[src/rtl/icache.sv]
`default_nettype none
//==============================================================================
// Module   : icache
// Brief    : Direct-mapped, 16-set, single-word-block instruction cache with a
//            blocking single-read miss engine. Define ICACHE_STATS_EN to add
//            hit_count / miss_count statistics outputs.
// Revision : 1.0 - initial release
//==============================================================================

package diaosi_types_pkg;

    typedef struct packed {
        logic [25:0] tag;
        logic        valid;
        logic [31:0] data;
    } Icache_t;

    typedef logic [0:0] Istate_t;
    localparam Istate_t IDLE_I = 1'b0;
    localparam Istate_t LD     = 1'b1;

endpackage

module icache
    import diaosi_types_pkg::*;
(
    input  logic        CLK,
    input  logic        nRST,
    input  logic        imemREN,
    input  logic [31:0] imemaddr,
    output logic        ihit,
    output logic [31:0] imemload,
    input  logic        iflush,
    output logic        iREN,
    output logic [31:0] iaddr,
    input  logic        iwait,
    input  logic [31:0] iload
`ifdef ICACHE_STATS_EN
    ,
    output logic [31:0] hit_count,
    output logic [31:0] miss_count
`endif
);

    localparam int c_SETS = 16;

    Icache_t     r_cache [c_SETS];
    Istate_t     r_state;
    Istate_t     w_state_next;
    logic [31:0] r_miss_addr;

    logic [3:0]  w_idx;
    logic [25:0] w_tag;
    Icache_t     w_entry;
    logic        w_hit;
    logic        w_miss;
    logic        w_fill;
    logic        w_unused_ok;

    assign w_idx       = imemaddr[5:2];
    assign w_tag       = imemaddr[31:6];
    assign w_entry     = r_cache[w_idx];
    assign w_unused_ok = &{1'b0, imemaddr[1:0]};

    assign ihit     = w_hit;
    assign imemload = w_entry.data;
    assign iaddr    = r_miss_addr;

    always_comb begin
        w_state_next = r_state;
        w_hit        = 1'b0;
        w_miss       = 1'b0;
        w_fill       = 1'b0;
        iREN         = 1'b0;
        case (r_state)
            IDLE_I: begin
                w_hit  = imemREN && !iflush && w_entry.valid && (w_entry.tag == w_tag);
                w_miss = imemREN && !iflush && !w_hit;
                if (w_miss) begin
                    w_state_next = LD;
                end
            end
            LD: begin
                // The fill always completes, whatever the fetch stage does now.
                iREN   = 1'b1;
                w_fill = !iwait;
                if (!iwait) begin
                    w_state_next = IDLE_I;
                end
            end
        endcase
    end

    always_ff @(posedge CLK or negedge nRST) begin
        if (!nRST) begin
            r_state     <= IDLE_I;
            r_miss_addr <= '0;
        end else begin
            r_state <= w_state_next;
            if (w_miss) begin
                r_miss_addr <= {imemaddr[31:2], 2'b00};
            end
        end
    end

    always_ff @(posedge CLK or negedge nRST) begin
        if (!nRST) begin
            for (int i = 0; i < c_SETS; i++) begin
                r_cache[i] <= '0;
            end
        end else begin
            if (iflush) begin
                for (int i = 0; i < c_SETS; i++) begin
                    r_cache[i].valid <= 1'b0;
                end
            end
            // Issued after the flush so freshly read data stays valid.
            if (w_fill) begin
                r_cache[r_miss_addr[5:2]] <= '{tag: r_miss_addr[31:6], valid: 1'b1, data: iload};
            end
        end
    end

`ifdef ICACHE_STATS_EN
    always_ff @(posedge CLK or negedge nRST) begin
        if (!nRST) begin
            hit_count  <= '0;
            miss_count <= '0;
        end else begin
            if (w_hit) begin
                hit_count <= hit_count + 32'd1;
            end
            if (w_miss) begin
                miss_count <= miss_count + 32'd1;
            end
        end
    end
`endif

endmodule

`default_nettype wire

[config.mk]
export PLATFORM = ihp-sg13g2
export DESIGN_NAME = icache
export DESIGN_NICKNAME = d
export VERILOG_FILES = /design/src/rtl/icache.sv
export SDC_FILE = /design/constraint.sdc
export NUM_CORES = 1
export LEC_CHECK = 0
export ABC_AREA = 1
export BUFFER_PORTS_ARGS = -buffer_cell sg13g2_buf_2
export CAP_MARGIN = 40
export CORE_MARGIN = 18
export CORE_UTILIZATION = 40
export DETAILED_ROUTE_END_ITERATION = 10
export PLACE_DENSITY_LB_ADDON = 0.08
export SYNTH_ARGS = -nofsm -noshare
export SYNTH_HDL_FRONTEND = slang
export SYNTH_SLANG_ARGS = --single-unit
export TNS_END_PERCENT = 20
[constraint.sdc]
create_clock -name CLK -period 2.5 [get_ports CLK]
set_clock_uncertainty 0.15 [all_clocks]
set_input_delay 0.5 -clock CLK [delete_from_list [all_inputs] [get_ports CLK]]
set_output_delay 0.5 -clock CLK [all_outputs]
set_load 0.1 [all_outputs]
[ihp-sg13g2_excerpts/config.mk]
# From ihp-sg13g2/config.mk (excerpt)
# A value set with ?= is a default, which the design's own settings replace.
export DONT_USE_CELLS += \
sg13g2_lgcp_1 \
sg13g2_sighold \
sg13g2_slgcp_1 \
sg13g2_dfrbp_2
export IO_PLACER_V ?= Metal2
export IO_PLACER_H ?= Metal3
export MIN_ROUTING_LAYER    ?= Metal2
export MAX_ROUTING_LAYER    ?= Metal5
[ihp-sg13g2_excerpts/tech.lef]
# From ihp-sg13g2/lef/sg13g2_tech.lef (excerpt)
LAYER Metal2
  TYPE ROUTING ;
  DIRECTION VERTICAL ;
  PITCH 0.48 ;
  WIDTH 0.20 ;
END Metal2
LAYER Metal3
  TYPE ROUTING ;
  DIRECTION HORIZONTAL ;
  PITCH 0.42 ;
  WIDTH 0.20 ;
END Metal3
LAYER Metal4
  TYPE ROUTING ;
  DIRECTION VERTICAL ;
  PITCH 0.48 ;
  WIDTH 0.20 ;
END Metal4
LAYER Metal5
  TYPE ROUTING ;
  DIRECTION HORIZONTAL ;
  PITCH 0.42 ;
  WIDTH 0.20 ;
END Metal5
# From ihp-sg13g2/lef/sg13g2_stdcell.lef (excerpt)
SITE CoreSite
  CLASS CORE ;
  SIZE 0.48 BY 3.78 ;
END CoreSite
[ihp-sg13g2_excerpts/setRC.tcl]
# From ihp-sg13g2/setRC.tcl (excerpt)
# kohm/um and pF/um, for estimates until the routed wires are extracted.
set_layer_rc -layer Metal2 -resistance 2.53519E-03 -capacitance 1.69121E-04
set_layer_rc -layer Metal3 -resistance 1.54329E-03 -capacitance 1.82832E-04
set_layer_rc -layer Metal4 -resistance 6.31424E-04 -capacitance 1.66454E-04
set_layer_rc -layer Metal5 -resistance 6.84051E-04 -capacitance 8.57431E-05
set_wire_rc -signal -resistance 2.07259E-03 -capacitance 1.73072E-04
set_wire_rc -clock -resistance 2.48603E-03 -capacitance 1.44812E-04
[ihp-sg13g2_excerpts/cells.lib]
/* An excerpt, not the whole library; the values are those that the flow read. It holds, for a
   selection of cell families, the type with the most total area after synthesis of run 1. Some
   cells of the worst setup path after synthesis of run 1 are included. Some of that path's arcs
   have their delay table, with only the index points near the path's slews and loads. Everything
   else is left out. */
/* ihp-sg13g2/lib/sg13g2_stdcell_typ_1p20V_25C.lib */
library (sg13g2_stdcell_typ_1p20V_25C) {
  delay_model : table_lookup;
  capacitive_load_unit (1,pf);
  leakage_power_unit : "1pW";
  time_unit : "1ns";
  voltage_unit : "1V";
  input_threshold_pct_fall : 50;
  input_threshold_pct_rise : 50;
  nom_temperature : 25;
  nom_voltage : 1.2;
  output_threshold_pct_fall : 50;
  output_threshold_pct_rise : 50;
  slew_lower_threshold_pct_fall : 20;
  slew_lower_threshold_pct_rise : 20;
  slew_upper_threshold_pct_fall : 80;
  slew_upper_threshold_pct_rise : 80;
  operating_conditions (sg13g2_stdcell_typ_1p20V_25C) {
    process : 1;
    temperature : 25;
    voltage : 1.2;
  }
  lu_table_template (TIMING_DELAY_7x7ds1) {
    variable_1 : input_net_transition;
    variable_2 : total_output_net_capacitance;
  }
  cell (sg13g2_a21oi_1) {
    area : 9.072;
    cell_leakage_power : 114.477;
    pin (Y) {
      direction : "output";
      function : "!((A1*A2)+B1)";
      max_capacitance : 0.3;
    }
    pin (A1) {
      direction : "input";
      capacitance : 0.00301392;
      rise_capacitance : 0.00298592;
      fall_capacitance : 0.00304192;
    }
    pin (A2) {
      direction : "input";
      capacitance : 0.00304949;
      rise_capacitance : 0.00309582;
      fall_capacitance : 0.00300316;
    }
    pin (B1) {
      direction : "input";
      capacitance : 0.00287829;
      rise_capacitance : 0.0029488;
      fall_capacitance : 0.00280779;
    }
  }
  cell (sg13g2_buf_1) {
    area : 7.2576;
    cell_leakage_power : 110.317;
    pin (X) {
      direction : "output";
      function : "A";
      max_capacitance : 0.3;
    }
    pin (A) {
      direction : "input";
      capacitance : 0.00226339;
      rise_capacitance : 0.00229273;
      fall_capacitance : 0.00223405;
    }
  }
  cell (sg13g2_buf_16) {
    area : 45.36;
    pin (X) {
      direction : "output";
      function : "A";
      max_capacitance : 4.8;
      timing () {
        related_pin : "A";
        timing_sense : positive_unate;
        timing_type : combinational;
        cell_fall (TIMING_DELAY_7x7ds1) {
          index_1 ("0.0186, 0.0966");
          index_2 ("0.001, 0.3744");
          values ( \
            "0.0631229, 0.12956", \
            "0.100157, 0.167888" \
          );
        }
      }
    }
    pin (A) {
      direction : "input";
      capacitance : 0.0170499;
      rise_capacitance : 0.0173358;
      fall_capacitance : 0.016764;
    }
  }
  cell (sg13g2_dfrbpq_1) {
    area : 48.9888;
    cell_leakage_power : 510.516;
    pin (Q) {
      direction : "output";
      function : "IQ";
      max_capacitance : 0.3;
    }
    pin (CLK) {
      direction : "input";
      capacitance : 0.00276968;
      rise_capacitance : 0.00296935;
      fall_capacitance : 0.00253673;
    }
    pin (D) {
      direction : "input";
      capacitance : 0.00141962;
      rise_capacitance : 0.00140953;
      fall_capacitance : 0.00142972;
    }
    pin (RESET_B) {
      direction : "input";
      capacitance : 0.00508666;
      rise_capacitance : 0.00509659;
      fall_capacitance : 0.00507838;
    }
    ff (IQ,IQN) {
      clear : "RESET_B'";
      clocked_on : "CLK";
      next_state : "D";
    }
  }
  cell (sg13g2_inv_8) {
    area : 18.144;
    pin (Y) {
      direction : "output";
      function : "!(A)";
      max_capacitance : 2.4;
      timing () {
        related_pin : "A";
        timing_sense : negative_unate;
        timing_type : combinational;
        cell_rise (TIMING_DELAY_7x7ds1) {
          index_1 ("0.0186, 0.0966, 0.174");
          index_2 ("0.001, 0.1872");
          values ( \
            "0.0163317, 0.0846279", \
            "0.0300496, 0.127015", \
            "0.0366033, 0.160663" \
          );
        }
      }
    }
    pin (A) {
      direction : "input";
      capacitance : 0.0224507;
      rise_capacitance : 0.0228521;
      fall_capacitance : 0.0220493;
    }
  }
  cell (sg13g2_nand2_1) {
    area : 7.2576;
    cell_leakage_power : 81.2456;
    pin (Y) {
      direction : "output";
      function : "!(A*B)";
      max_capacitance : 0.3;
      timing () {
        related_pin : "A";
        timing_sense : negative_unate;
        timing_type : combinational;
        cell_fall (TIMING_DELAY_7x7ds1) {
          index_1 ("0.0186, 0.0966, 0.174");
          index_2 ("0.001, 0.0234, 0.039");
          values ( \
            "0.0301493, 0.124142, 0.187883", \
            "0.0529312, 0.165599, 0.230177", \
            "0.0657727, 0.201198, 0.27019" \
          );
        }
      }
    }
    pin (A) {
      direction : "input";
      capacitance : 0.00288593;
      rise_capacitance : 0.00292764;
      fall_capacitance : 0.00284422;
    }
    pin (B) {
      direction : "input";
      capacitance : 0.00297812;
      rise_capacitance : 0.00309603;
      fall_capacitance : 0.0028602;
    }
  }
  cell (sg13g2_nand4_1) {
    area : 10.8864;
    pin (Y) {
      direction : "output";
      function : "!(A*B*C*D)";
      max_capacitance : 0.3;
      timing () {
        related_pin : "D";
        timing_sense : negative_unate;
        timing_type : combinational;
        cell_fall (TIMING_DELAY_7x7ds1) {
          index_1 ("0.0186, 0.0966");
          index_2 ("0.001, 0.0234");
          values ( \
            "0.0829563, 0.26089", \
            "0.108794, 0.289985" \
          );
        }
      }
    }
    pin (A) {
      direction : "input";
      capacitance : 0.00287103;
      rise_capacitance : 0.00290247;
      fall_capacitance : 0.00283958;
    }
    pin (B) {
      direction : "input";
      capacitance : 0.00301034;
      rise_capacitance : 0.00310698;
      fall_capacitance : 0.00291369;
    }
    pin (C) {
      direction : "input";
      capacitance : 0.00302907;
      rise_capacitance : 0.00313842;
      fall_capacitance : 0.00291972;
    }
    pin (D) {
      direction : "input";
      capacitance : 0.00299934;
      rise_capacitance : 0.00312127;
      fall_capacitance : 0.00287742;
    }
  }
  cell (sg13g2_nor2_1) {
    area : 7.2576;
    pin (Y) {
      direction : "output";
      function : "!(A+B)";
      max_capacitance : 0.3;
      timing () {
        related_pin : "A";
        timing_sense : negative_unate;
        timing_type : combinational;
        cell_rise (TIMING_DELAY_7x7ds1) {
          index_1 ("0.0186, 0.0966");
          index_2 ("0.001, 0.0234");
          values ( \
            "0.0419479, 0.172917", \
            "0.0656106, 0.20404" \
          );
        }
      }
    }
    pin (A) {
      direction : "input";
      capacitance : 0.00304068;
      rise_capacitance : 0.00301218;
      fall_capacitance : 0.00306918;
    }
    pin (B) {
      direction : "input";
      capacitance : 0.00291906;
      rise_capacitance : 0.00299277;
      fall_capacitance : 0.00284534;
    }
  }
  cell (sg13g2_nor3_1) {
    area : 9.072;
    pin (Y) {
      direction : "output";
      function : "!(A+B+C)";
      max_capacitance : 0.3;
      timing () {
        related_pin : "C";
        timing_sense : negative_unate;
        timing_type : combinational;
        cell_rise (TIMING_DELAY_7x7ds1) {
          index_1 ("0.0186, 0.0966");
          index_2 ("0.0648, 0.108, 0.18");
          values ( \
            "0.618077, 0.995398, 1.62475", \
            "0.648649, 1.02742, 1.6559" \
          );
        }
      }
    }
    pin (A) {
      direction : "input";
      capacitance : 0.00301098;
      rise_capacitance : 0.00297013;
      fall_capacitance : 0.00305182;
    }
    pin (B) {
      direction : "input";
      capacitance : 0.00302226;
      rise_capacitance : 0.00301265;
      fall_capacitance : 0.00303188;
    }
    pin (C) {
      direction : "input";
      capacitance : 0.00289876;
      rise_capacitance : 0.00297618;
      fall_capacitance : 0.00282134;
    }
  }
  cell (sg13g2_o21ai_1) {
    area : 9.072;
    cell_leakage_power : 126.64;
    pin (Y) {
      direction : "output";
      function : "!((A1+A2)*B1)";
      max_capacitance : 0.3;
    }
    pin (A1) {
      direction : "input";
      capacitance : 0.00337155;
      rise_capacitance : 0.00346418;
      fall_capacitance : 0.00327892;
    }
    pin (A2) {
      direction : "input";
      capacitance : 0.0033406;
      rise_capacitance : 0.00352754;
      fall_capacitance : 0.00315366;
    }
    pin (B1) {
      direction : "input";
      capacitance : 0.00320963;
      rise_capacitance : 0.00329962;
      fall_capacitance : 0.00311964;
    }
  }
}
# The excerpt's cells in the synthesized netlist of run 1

Cells by type:

| cell type        | number | total area (sq um) |
|---|---|---|
| dfrbpq_1         | 975    | 47764.1 |
| o21ai_1          | 1174   | 10650.5 |
| nand2_1          | 1339   | 9717.9 |
| buf_1            | 338    | 2453.1 |
| a21oi_1          | 243    | 2204.5 |
| buf_16           | 22     | 997.9 |
| nor2_1           | 97     | 704.0 |
| nor3_1           | 7      | 63.5 |
| nand4_1          | 2      | 21.8 |
| inv_8            | 1      | 18.1 |
| other types (23) | 1388   | 12634.8 |
| all cells        | 5586   | 87230.2 |

# Worst setup path after synthesis of run 1, arc by arc

No wires, ideal clock.

Path kind: input -> output
Arrival at the input port: 0.5000 ns

Arc by arc:

| cell type | pins     | edge in and out | input transition (ns) | fanout | output load (pF) | arc delay (ns) | arrival at the output (ns) |
|---|---|---|---|---|---|---|---|
| buf_16    | A -> X   | fall -> fall    | 0.0000                | 6      | 0.0926           | 0.0705         | 0.5705 |
| inv_8     | A -> Y   | fall -> rise    | 0.0326                | 1      | 0.0173           | 0.0252         | 0.5958 |
| buf_16    | A -> X   | rise -> rise    | 0.0191                | 5      | 0.0608           | 0.0681         | 0.6638 |
| buf_16    | A -> X   | rise -> rise    | 0.0290                | 7      | 0.1214           | 0.0849         | 0.7487 |
| buf_16    | A -> X   | rise -> rise    | 0.0441                | 10     | 0.0459           | 0.0772         | 0.8259 |
| nor2_1    | B -> Y   | rise -> fall    | 0.0265                | 1      | 0.0054           | 0.0348         | 0.8607 |
| nor3_2    | C -> Y   | fall -> rise    | 0.0310                | 1      | 0.0022           | 0.0557         | 0.9164 |
| nand3b_1  | A_N -> Y | rise -> rise    | 0.0529                | 1      | 0.0029           | 0.0752         | 0.9915 |
| nand3_1   | A -> Y   | rise -> fall    | 0.0400                | 2      | 0.0083           | 0.0966         | 1.0882 |
| nand2_2   | A -> Y   | fall -> rise    | 0.0948                | 3      | 0.0117           | 0.0595         | 1.1476 |
| nor2_1    | B -> Y   | rise -> fall    | 0.0507                | 1      | 0.0028           | 0.0358         | 1.1834 |
| nor2_1    | B -> Y   | fall -> rise    | 0.0245                | 1      | 0.0031           | 0.0498         | 1.2332 |
| nand4_1   | D -> Y   | rise -> fall    | 0.0456                | 1      | 0.0031           | 0.1084         | 1.3416 |
| nor2_1    | A -> Y   | fall -> rise    | 0.0789                | 1      | 0.0029           | 0.0720         | 1.4136 |
| nand2_1   | A -> Y   | rise -> fall    | 0.0493                | 1      | 0.0028           | 0.0473         | 1.4610 |
| nor3_1    | C -> Y   | fall -> rise    | 0.0346                | 1      | 0.1000           | 0.9320         | 2.3930 |

Data arrival time: 2.3930 ns
Data required time: 1.8500 ns
Slack: -0.5430 ns

==> run summary, run 1 <==
crit share post-route -> 1.09
die height -> 503 µm
DRC viols -> 0
slowest cell delay on critical path -> 0.14 ns
Filler Cell Count -> 12700
starting density of the core -> 0.402
status -> finished, violations left
Metal3 WL -> 98.6 mm
total routed wirelength -> 216 mm
global-route usage over all layers -> 0.108
post-synthesis sequential area ratio -> 0.548
Hold EP -> r_cache[870]
routed len/inst -> 33.0 µm
final number of setup-violating endpoints -> 2
number of clock sinks -> 975
combinational fraction of design power -> 0.142
total power -> 52.0 mW
flop2flop setup slack -> 0.35 ns
die area -> 253000 µm²
most numerous cell on the critical path -> buf_16
Util after Layout -> 0.483
cells on worst reg2reg path -> 7
die width -> 503 µm
synth unique cells -> 33
Detailed Route Iter0 Violations -> 1954
slowest cell on the critical path -> buf_4
vias -> 41200
Fmax -> 365 MHz
Rows -> 123
Main synth FF type -> dfrbpq_1
Lkg Pwr -> 7700 nW
wl on Metal2 -> 113 mm
Diodes inserted -> 0
worst-path fanout max -> 8
hold depth -> 2
worst path cell trace -> buf_16, buf_16, buf_2, buf_4, nand2_1, o21ai_1, a21oi_1, nand2_1, nand3_1, buf_4, nand2_2, xnor2_1, nor4_2, nand3_1, nor3_2, buf_8, buf_16
Avg Cell Area, Syn -> 15.6 µm²
Min-Delay Path Class -> reg -> reg
minimum clock period -> 2.74 ns
share of power burned in registers -> 0.561
critical path type -> in -> out
final net count -> 6602
Metal4 WL -> 4.44 mm
gr ovfl total -> 0
max-fanout violation count -> 1
PwrDens -> 497 nW/µm²
Syn Std Cell Area -> 87200 µm²
final hold vios -> 0
final instance area -> 105000 µm²
share of layout cells above drive strength 1 -> 0.136
CTS Buffer Depth -> 4
Clock Tree Root -> buf_16
Syn Inst Count -> 5586
Crit path required time -> 1.85 ns
GP Congestion -> 0.491
startpoint class of the critical path -> input pin
H-tree Lvls -> 5
clock latency on the worst-skew pair -> 0.42 ns
switching power -> 10.9 mW
internal cell power -> 41.1 mW
worst path arrival time -> 2.09 ns
Yosys reg bits -> 975
Hold Startpoint -> r_cache[870]
pin count of the biggest net entering global routing -> 17
clock buffer count from CTS -> 171
r2r endpoint -> r_cache[932]
first drt pass iteration count -> 5
Ports -> 135
setup ws final -> -0.237 ns
Worst-Margin Slew -> 0.446 ns
Clk pwr share -> 0.297
placed cell area -> 94900 µm²
Via density -> 6.29
failing checks -> fanout limit, setup timing
first-pass GRT wire length -> 318 mm
vias in the first global route -> 42100
worst hold slack -> 0.134 ns
Top Metal Used -> Metal5
RSZ-0062 raised after global routing -> true
Max Cap Viol -> 0
Setup Total Neg Slack -> -0.244 ns
Tap Cells -> 0
core footprint -> 217000 µm²
Max Slew Vio Count -> 0
Sequential cell area -> 47800 µm²
number of port buffers -> 130
relative slew slack -> 0.822
CTS tree -> done
area added between synthesis and finish -> 20.0%
post-route ant nets -> 0
switch share -> 0.209
antenna violations before repair -> 1
Peak VDD IR -> 20.9 mV
Hold Buf Count CTS -> 0
CTS clock-pin slew for the worst setup and hold paths -> 0.02 ns
HPWL after DPL -> 163 mm
Worst R2R Start -> r_state
multi-input logic area -> 32300 µm²
Yosys warnings -> 1
Crit. End Element -> output pin
## critical path: cells and delay by family
kind | cells | cell delay, ns
compound gates | 2 | 0.12
xor+xnor | 1 | 0.11
buf+inv | 7 | 0.71
simple gates | 7 | 0.64
## state kept, by name (all words and copies together) (netlist names)
register  flops
r_cache     944
iaddr        30
r_state       1
## repair_timing
item,4_1_cts,5_1_grt
pin swaps,46,26
setup buffers,28,4
setup endpoints to repair,33,63
gates resized for setup,204,67
## cells in the final DEF, fill, tap and decap left out, drive strengths merged
cell / instances
and2: 12
nand2: 1439
nand3b: 56
buf: 1457
nand2b: 147
nor3: 9
tielo: 2
a21o: 1
nand3: 523
dfrbpq: 975
inv: 343
a22oi: 18
and3: 1
nor2: 120
nor4: 5
nand4: 2
xnor2: 1
a21oi: 245
o21ai: 1174
nor2b: 8
## through the flow
stage,setup slack [ns],std cells
floorplan,-0.127,5587
global placement,-0.441,6338
detailed placement,-0.394,6338
CTS,-0.269,6544
global route,-0.415,6538
finish,-0.237,6538
## final cells by class
class / instances / share of cell area
Sequential cell: 975 / 0.456
Multi-Input combinational cell: 3761 / 0.308
Timing Repair Buffer: 1280 / 0.141
Clock buffer: 177 / 0.0767
Inverter: 342 / 0.0180
Tie cell: 2 / 0.000139
Clock inverter: 1 / 0.0000520
## worst max path at each step
| stage | start | endpoint | depth (start not counted) |
|---|---|---|---|
| finish | imemaddr[4] | ihit | 17 |
| global route | imemaddr[4] | ihit | 17 |
| CTS | imemaddr[4] | ihit | 18 |
| detailed placement | imemaddr[4] | imemload[7] | 14 |
| global placement | imemaddr[4] | imemload[7] | 14 |
| floorplan | imemaddr[4] | ihit | 16 |
## Yosys cell counts, types with 34 or more instances
library cell | n | area share
nor2_1 | 97 | 0.0081
nand2b_1 | 137 | 0.014
nand2_1 | 1339 | 0.11
buf_4 | 34 | 0.0057
buf_1 | 338 | 0.028
nand3_1 | 523 | 0.054
buf_2 | 77 | 0.0080
dfrbpq_1 | 975 | 0.55
inv_1 | 339 | 0.021
nand3b_1 | 56 | 0.0082
o21ai_1 | 1174 | 0.12
a21oi_1 | 243 | 0.025
nand2_2 | 100 | 0.012
buf_8 | 36 | 0.0097
## cell families after synthesis
| group | count (synthesis) | synth area share |
|---|---|---|
| and+or+nand+nor | 2322 | 0.218 |
| AOI/OAI and AO/OA | 1438 | 0.150 |
| DFF | 975 | 0.548 |
| buffers and inverters | 849 | 0.0845 |
| xor gates and xnor gates | 1 | 0.000166 |
| other | 1 | 0.0000832 |
## routing by layer
| metal | global-route usage | vias to the layer above |
|---|---|---|
| Metal1 | - | 21100 |
| Metal2 | 0.256 | 19500 |
| Metal4 | 0.00166 | 7 |
| Metal5 | 0 | - |
| Metal3 | 0.182 | 558 |
## power groups by stage
stage                     combinational [mW]  sequential [mW]  clock, mW
after global routing                    8.21             29.5       16.1
final                                   7.37             29.2       15.4
after detailed placement                7.18             29.3          0
after floorplan                         4.69             29.2          0
after CTS                               7.33             29.2       15.5
after global placement                  7.05             29.3          0
Power figures use the tool's default switching activity.
==> run 2, diff against run 1 <==
--- a/config.mk
+++ b/config.mk
@@ -8,8 +8,7 @@
 export ABC_AREA = 1
 export BUFFER_PORTS_ARGS = -buffer_cell sg13g2_buf_2
 export CAP_MARGIN = 40
-export CORE_MARGIN = 18
-export CORE_UTILIZATION = 40
+export CORE_UTILIZATION = 30
 export DETAILED_ROUTE_END_ITERATION = 10
 export PLACE_DENSITY_LB_ADDON = 0.08
 export SYNTH_ARGS = -nofsm -noshare
==> run summary, run 2 (synthesized netlist as in run 1, its figures left out) <==
gr ovfl total -> 0
clock latency on the worst-skew pair -> 0.44 ns
first-pass GRT wire length -> 342 mm
Lkg Pwr -> 12100 nW
die area -> 330000 µm²
final net count -> 6676
max-fanout violation count -> 1
HPWL after DPL -> 180 mm
final std cells w/o fill -> 6614
global-route usage over all layers -> 0.0912
startpoint class of the critical path -> input pin
post-route ant nets -> 0
die height -> 574 µm
starting density of the core -> 0.302
Rows -> 142
share of layout cells above drive strength 1 -> 0.140
Filler Cell Count -> 18600
GP Congestion -> 0.479
CTS tree -> done
failing checks -> fanout limit, setup timing
Crit. End Element -> output pin
most common library cell in the layout ignoring fill and taps -> nand2_1
Worst-Margin Slew -> 0.616 ns
PwrDens -> 495 nW/µm²
Metal3 WL -> 108 mm
Metal4 WL -> 3.06 mm
Top reg by flops -> r_cache
status -> finished, violations left
Crit path required time -> 1.85 ns
final hold vios -> 0
CTS Buffer Depth -> 4
hold depth -> 2
total routed wirelength -> 237 mm
cells on worst reg2reg path -> 27
Peak VDD IR -> 19.0 mV
Clock Tree Root -> buf_16
final number of setup-violating endpoints -> 21
Max Cap Viol -> 0
worst-path fanout max -> 6
setup ws final -> -0.296 ns
H-tree Lvls -> 5
commonest non-fill, non-tap cells in the layout -> nand2_1, o21ai_1, dfrbpq_1
core footprint -> 289000 µm²
max reg flops -> 944
RSZ-0062 raised after global routing -> true
first drt pass iteration count -> 4
Tap Cells -> 0
worst path arrival time -> 2.15 ns
Sequential cell area -> 47800 µm²
vias in the first global route -> 43100
Via density -> 6.26
DRC viols -> 0
pin count of the biggest net entering global routing -> 17
antenna violations before repair -> 6
final instance area -> 106000 µm²
Inst Count DP -> 6385
critical path type -> in -> out
placed cell area -> 95600 µm²
crit share post-route -> 1.12
wl on Metal2 -> 126 mm
die width -> 574 µm
Ports -> 135
minimum clock period -> 2.80 ns
vias -> 41400
Min-Delay Path Class -> reg -> reg
number of port buffers -> 130
clock buffer count from CTS -> 171
relative slew slack -> 0.754
Detailed Route Iter0 Violations -> 1742
CTS clock-pin slew for the worst setup and hold paths -> 0.02 ns
routed len/inst -> 35.8 µm
multi-input logic area -> 32200 µm²
area added between synthesis and finish -> 21.0%
Fmax -> 358 MHz
number of clock sinks -> 975
Max Slew Vio Count -> 0
-- run 2: changes by cell type in the layout (fill, tap and decap cells not counted), sizes merged --
cell,delta
buf,+54
dlygate4sd3,+20
antennanp,+2
-- run 2: area by class of cell --
| class | instances | area share |
|---|---|---|
| Antenna cell | 2 | 0.000103 |
| Tie cell | 2 | 0.000138 |
| Clock buffer | 177 | 0.0761 |
| Inverter | 342 | 0.0181 |
| Multi-Input combinational cell | 3761 | 0.305 |
| Timing Repair Buffer | 1354 | 0.148 |
| Sequential cell | 975 | 0.452 |
| Clock inverter | 1 | 0.0000516 |
-- run 2: worst paths after layout --
| path | from | endpoint | slack [ns] |
|---|---|---|---|
| hold / removal | r_cache[245] | r_cache[245] | 0.13 |
| setup reg to reg | r_cache[943] | iaddr[12] | 0.19 |
| max in group asynchronous | nRST | r_cache[760] | 1.18 |
| setup / recovery | imemaddr[5] | ihit | -0.30 |
| hold reg to reg | r_cache[245] | r_cache[245] | 0.13 |
| min in group asynchronous | nRST | r_cache[491] | 0.35 |
-- run 2: report_power, final --
part	total, mW	switching, mW	internal (mW)
combinational	7.44	4.23	3.22
clock	15.6	5.28	10.3
sequential	29.2	1.61	27.6
-- run 2: metrics by stage --
step	setup TNS, ns	hold WS, ns	worst slack [ns]	util	power [mW]
finish	-0.946	0.135	-0.296	0.365	52.3
CTS	-10.61	0.00134	-0.356	0.363	52.5
floorplan	-1.61	0.116	-0.127	-	33.8
global route	-6.95	0.0190	-0.454	0.365	54.3
global placement	-19.13	0.126	-0.556	0.331	36.6
detailed placement	-23.82	0.129	-0.585	0.331	36.7
-- run 2: repair_timing --
action	4_1_cts	5_1_grt
pin swaps	32	28
setup endpoints to repair	33	64
hold endpoints to repair	24	1
setup buffers	34	6
hold buffers	19	1
gates resized for setup	179	88
-- run 2: worst max-delay path, cell delays in order --
cell and delay (ns):
buf_2 0.13, buf_1 0.14, buf_2 0.15, nand3_1 0.12
nand3_1 0.10, buf_4 0.13, nand2_2 0.06, buf_1 0.09
a22oi_1 0.08, nand4_1 0.15, nor2_1 0.10, nand2_2 0.08
nor3_2 0.12, buf_8 0.11, buf_16 0.08
-- run 2: layer usage --
layer   track usage  share of wire  vias up
Metal1            -              -    21300
Metal2        0.215           0.53    19700
Metal3        0.154           0.46      428
Metal4     0.000161          0.013        0
Metal5            0              0        -
==> run 3, diff against run 2 <==
==> constraint.sdc (replaced) <==
create_clock -name CLK -period 2.5 [get_ports CLK]
set_clock_uncertainty 0.15 [all_clocks]
set_input_delay 0.5 -clock CLK [delete_from_list [all_inputs] [get_ports CLK]]
set_output_delay 0.5 -clock CLK [all_outputs]
set_load 0.01 [all_outputs]
==> run summary, run 3 (synthesized netlist as in run 1, its figures left out) <==
slowest cell delay on critical path -> 0.21 ns
DRC viols -> 0
failing checks -> fanout limit, setup timing
cells on worst reg2reg path -> 21
Hold EP -> r_state
starting density of the core -> 0.302
Detailed Route Iter0 Violations -> 1723
crit share post-route -> 1.13
Fmax -> 353 MHz
flop2flop setup slack -> 0.41 ns
Crit. End Element -> output pin
Min-Delay Path Class -> in -> reg
die area -> 330000 µm²
first drt pass iteration count -> 5
clock latency on the worst-skew pair -> 0.43 ns
Inst Count DP -> 6359
GP Congestion -> 0.485
gr ovfl total -> 0
Lkg Pwr -> 12200 nW
hold depth -> 3
Hold Startpoint -> iwait
Max Cap Viol -> 0
Peak VDD IR -> 13.3 mV
CTS clock-pin slew for the worst setup and hold paths -> 0.02 ns
final net count -> 6641
Max Slew Vio Count -> 0
area added between synthesis and finish -> 19.3%
vias in the first global route -> 43200
critical path type -> in -> out
worst-path fanout max -> 8
Top reg by flops -> r_cache
minimum clock period -> 2.83 ns
status -> finished, violations left
Ports -> 135
PwrDens -> 493 nW/µm²
worst path arrival time -> 2.18 ns
Setup Total Neg Slack -> -0.464 ns
first-pass GRT wire length -> 345 mm
total routed wirelength -> 238 mm
core footprint -> 289000 µm²
clock buffer count from CTS -> 171
Metal4 WL -> 3.24 mm
global-route usage over all layers -> 0.0917
wl on Metal2 -> 124 mm
Via density -> 6.28
worst path cell trace -> buf_16, buf_16, inv_16, buf_16, buf_1, buf_8, buf_8, nand2_2, nand3_1, nand3_1, nand3_1, nand2_1, nor2_1, nor2_2, nand4_1, nor2_1, nand2_1, nor3_2, buf_2
die width -> 574 µm
Crit path required time -> 1.85 ns
HPWL after DPL -> 180 mm
startpoint class of the critical path -> input pin
final std cells w/o fill -> 6579
max reg flops -> 944
slowest cell on the critical path -> nand3_1
CTS tree -> done
commonest non-fill, non-tap cells in the layout -> nand2_1, o21ai_1, dfrbpq_1
most common library cell in the layout ignoring fill and taps -> nand2_1
Tap Cells -> 0
pin count of the biggest net entering global routing -> 17
relative slew slack -> 0.830
antenna violations before repair -> 7
post-route ant nets -> 0
total power -> 51.3 mW
Worst R2R Start -> r_cache[219]
final number of setup-violating endpoints -> 6
Rows -> 142
CTS Buffer Depth -> 4
share of layout cells above drive strength 1 -> 0.139
r2r endpoint -> iaddr[11]
number of clock sinks -> 975
Place WS -> -0.726 ns
vias -> 41300
max-fanout violation count -> 1
final hold vios -> 0
die height -> 574 µm
Worst-Margin Slew -> 0.427 ns
H-tree Lvls -> 5
Clock Tree Root -> buf_16
setup ws final -> -0.334 ns
RSZ-0062 raised after global routing -> true
Metal3 WL -> 111 mm
number of port buffers -> 130
routed len/inst -> 36.2 µm
run 3: changes by cell type in the layout (fill, tap and decap cells not counted), sizes merged:
cell,delta
buf,-20
dlygate4sd3,-15
run 3: report_power, final:
part	switching (mW)	internal (mW)	total [mW]
Combinational	3.61	2.89	6.50
Sequential	1.59	27.6	29.2
Clock	5.30	10.3	15.6
run 3: worst max path at each step:
stage                     slack, ns         from   end
final                         -0.33  imemaddr[4]  ihit
after global routing          -0.50  imemaddr[4]  ihit
after CTS                     -0.37  imemaddr[4]  ihit
after detailed placement      -0.73  imemaddr[4]  ihit
after global placement        -0.76  imemaddr[4]  ihit
after floorplan                0.25  imemaddr[4]  ihit
run 3: critical path: cells and delay by family:
| family | cells | cell delay [ns] |
|---|---|---|
| buffers and inverters | 8 | 0.65 |
| and+or+nand+nor | 11 | 1.02 |
run 3: cell type report:
type / count / area (µm²)
inverter: 342 / 1910
sequential: 975 / 47800
antenna: 2 / 10.9
clock buffer: 177 / 8030
tie: 2 / 14.5
clock inverter: 1 / 5.44
timing repair buffer: 1319 / 14100
fill: 18700 / 185000
multi-input combinational: 3761 / 32200
run 3: layer usage:
metal | vias to the layer above | track usage | part of all wire
Metal2 | 19800 | 0.213 | 0.52
Metal1 | 21200 | - | -
Metal3 | 388 | 0.158 | 0.47
Metal5 | - | 0 | 0
Metal4 | 0 | 0.000261 | 0.014
run 3: metrics by stage:
| step | utilization | cell area [µm²] | hold slack, ns |
|---|---|---|---|
| after floorplan | - | 87200 | 0.116 |
| after global placement | 0.326 | 94200 | 0.126 |
| after detailed placement | 0.326 | 94200 | 0.129 |
| after CTS | 0.358 | 103000 | 0.000596 |
| after global routing | 0.360 | 104000 | 0.00566 |
| final | 0.360 | 104000 | 0.132 |
run 3: what timing repair did:
item,CTS,global route
hold endpoints to repair,5,0
hold buffers,5,0
pin swaps,33,34
gates resized for setup,171,89
setup buffers,25,20
setup endpoints to repair,33,64
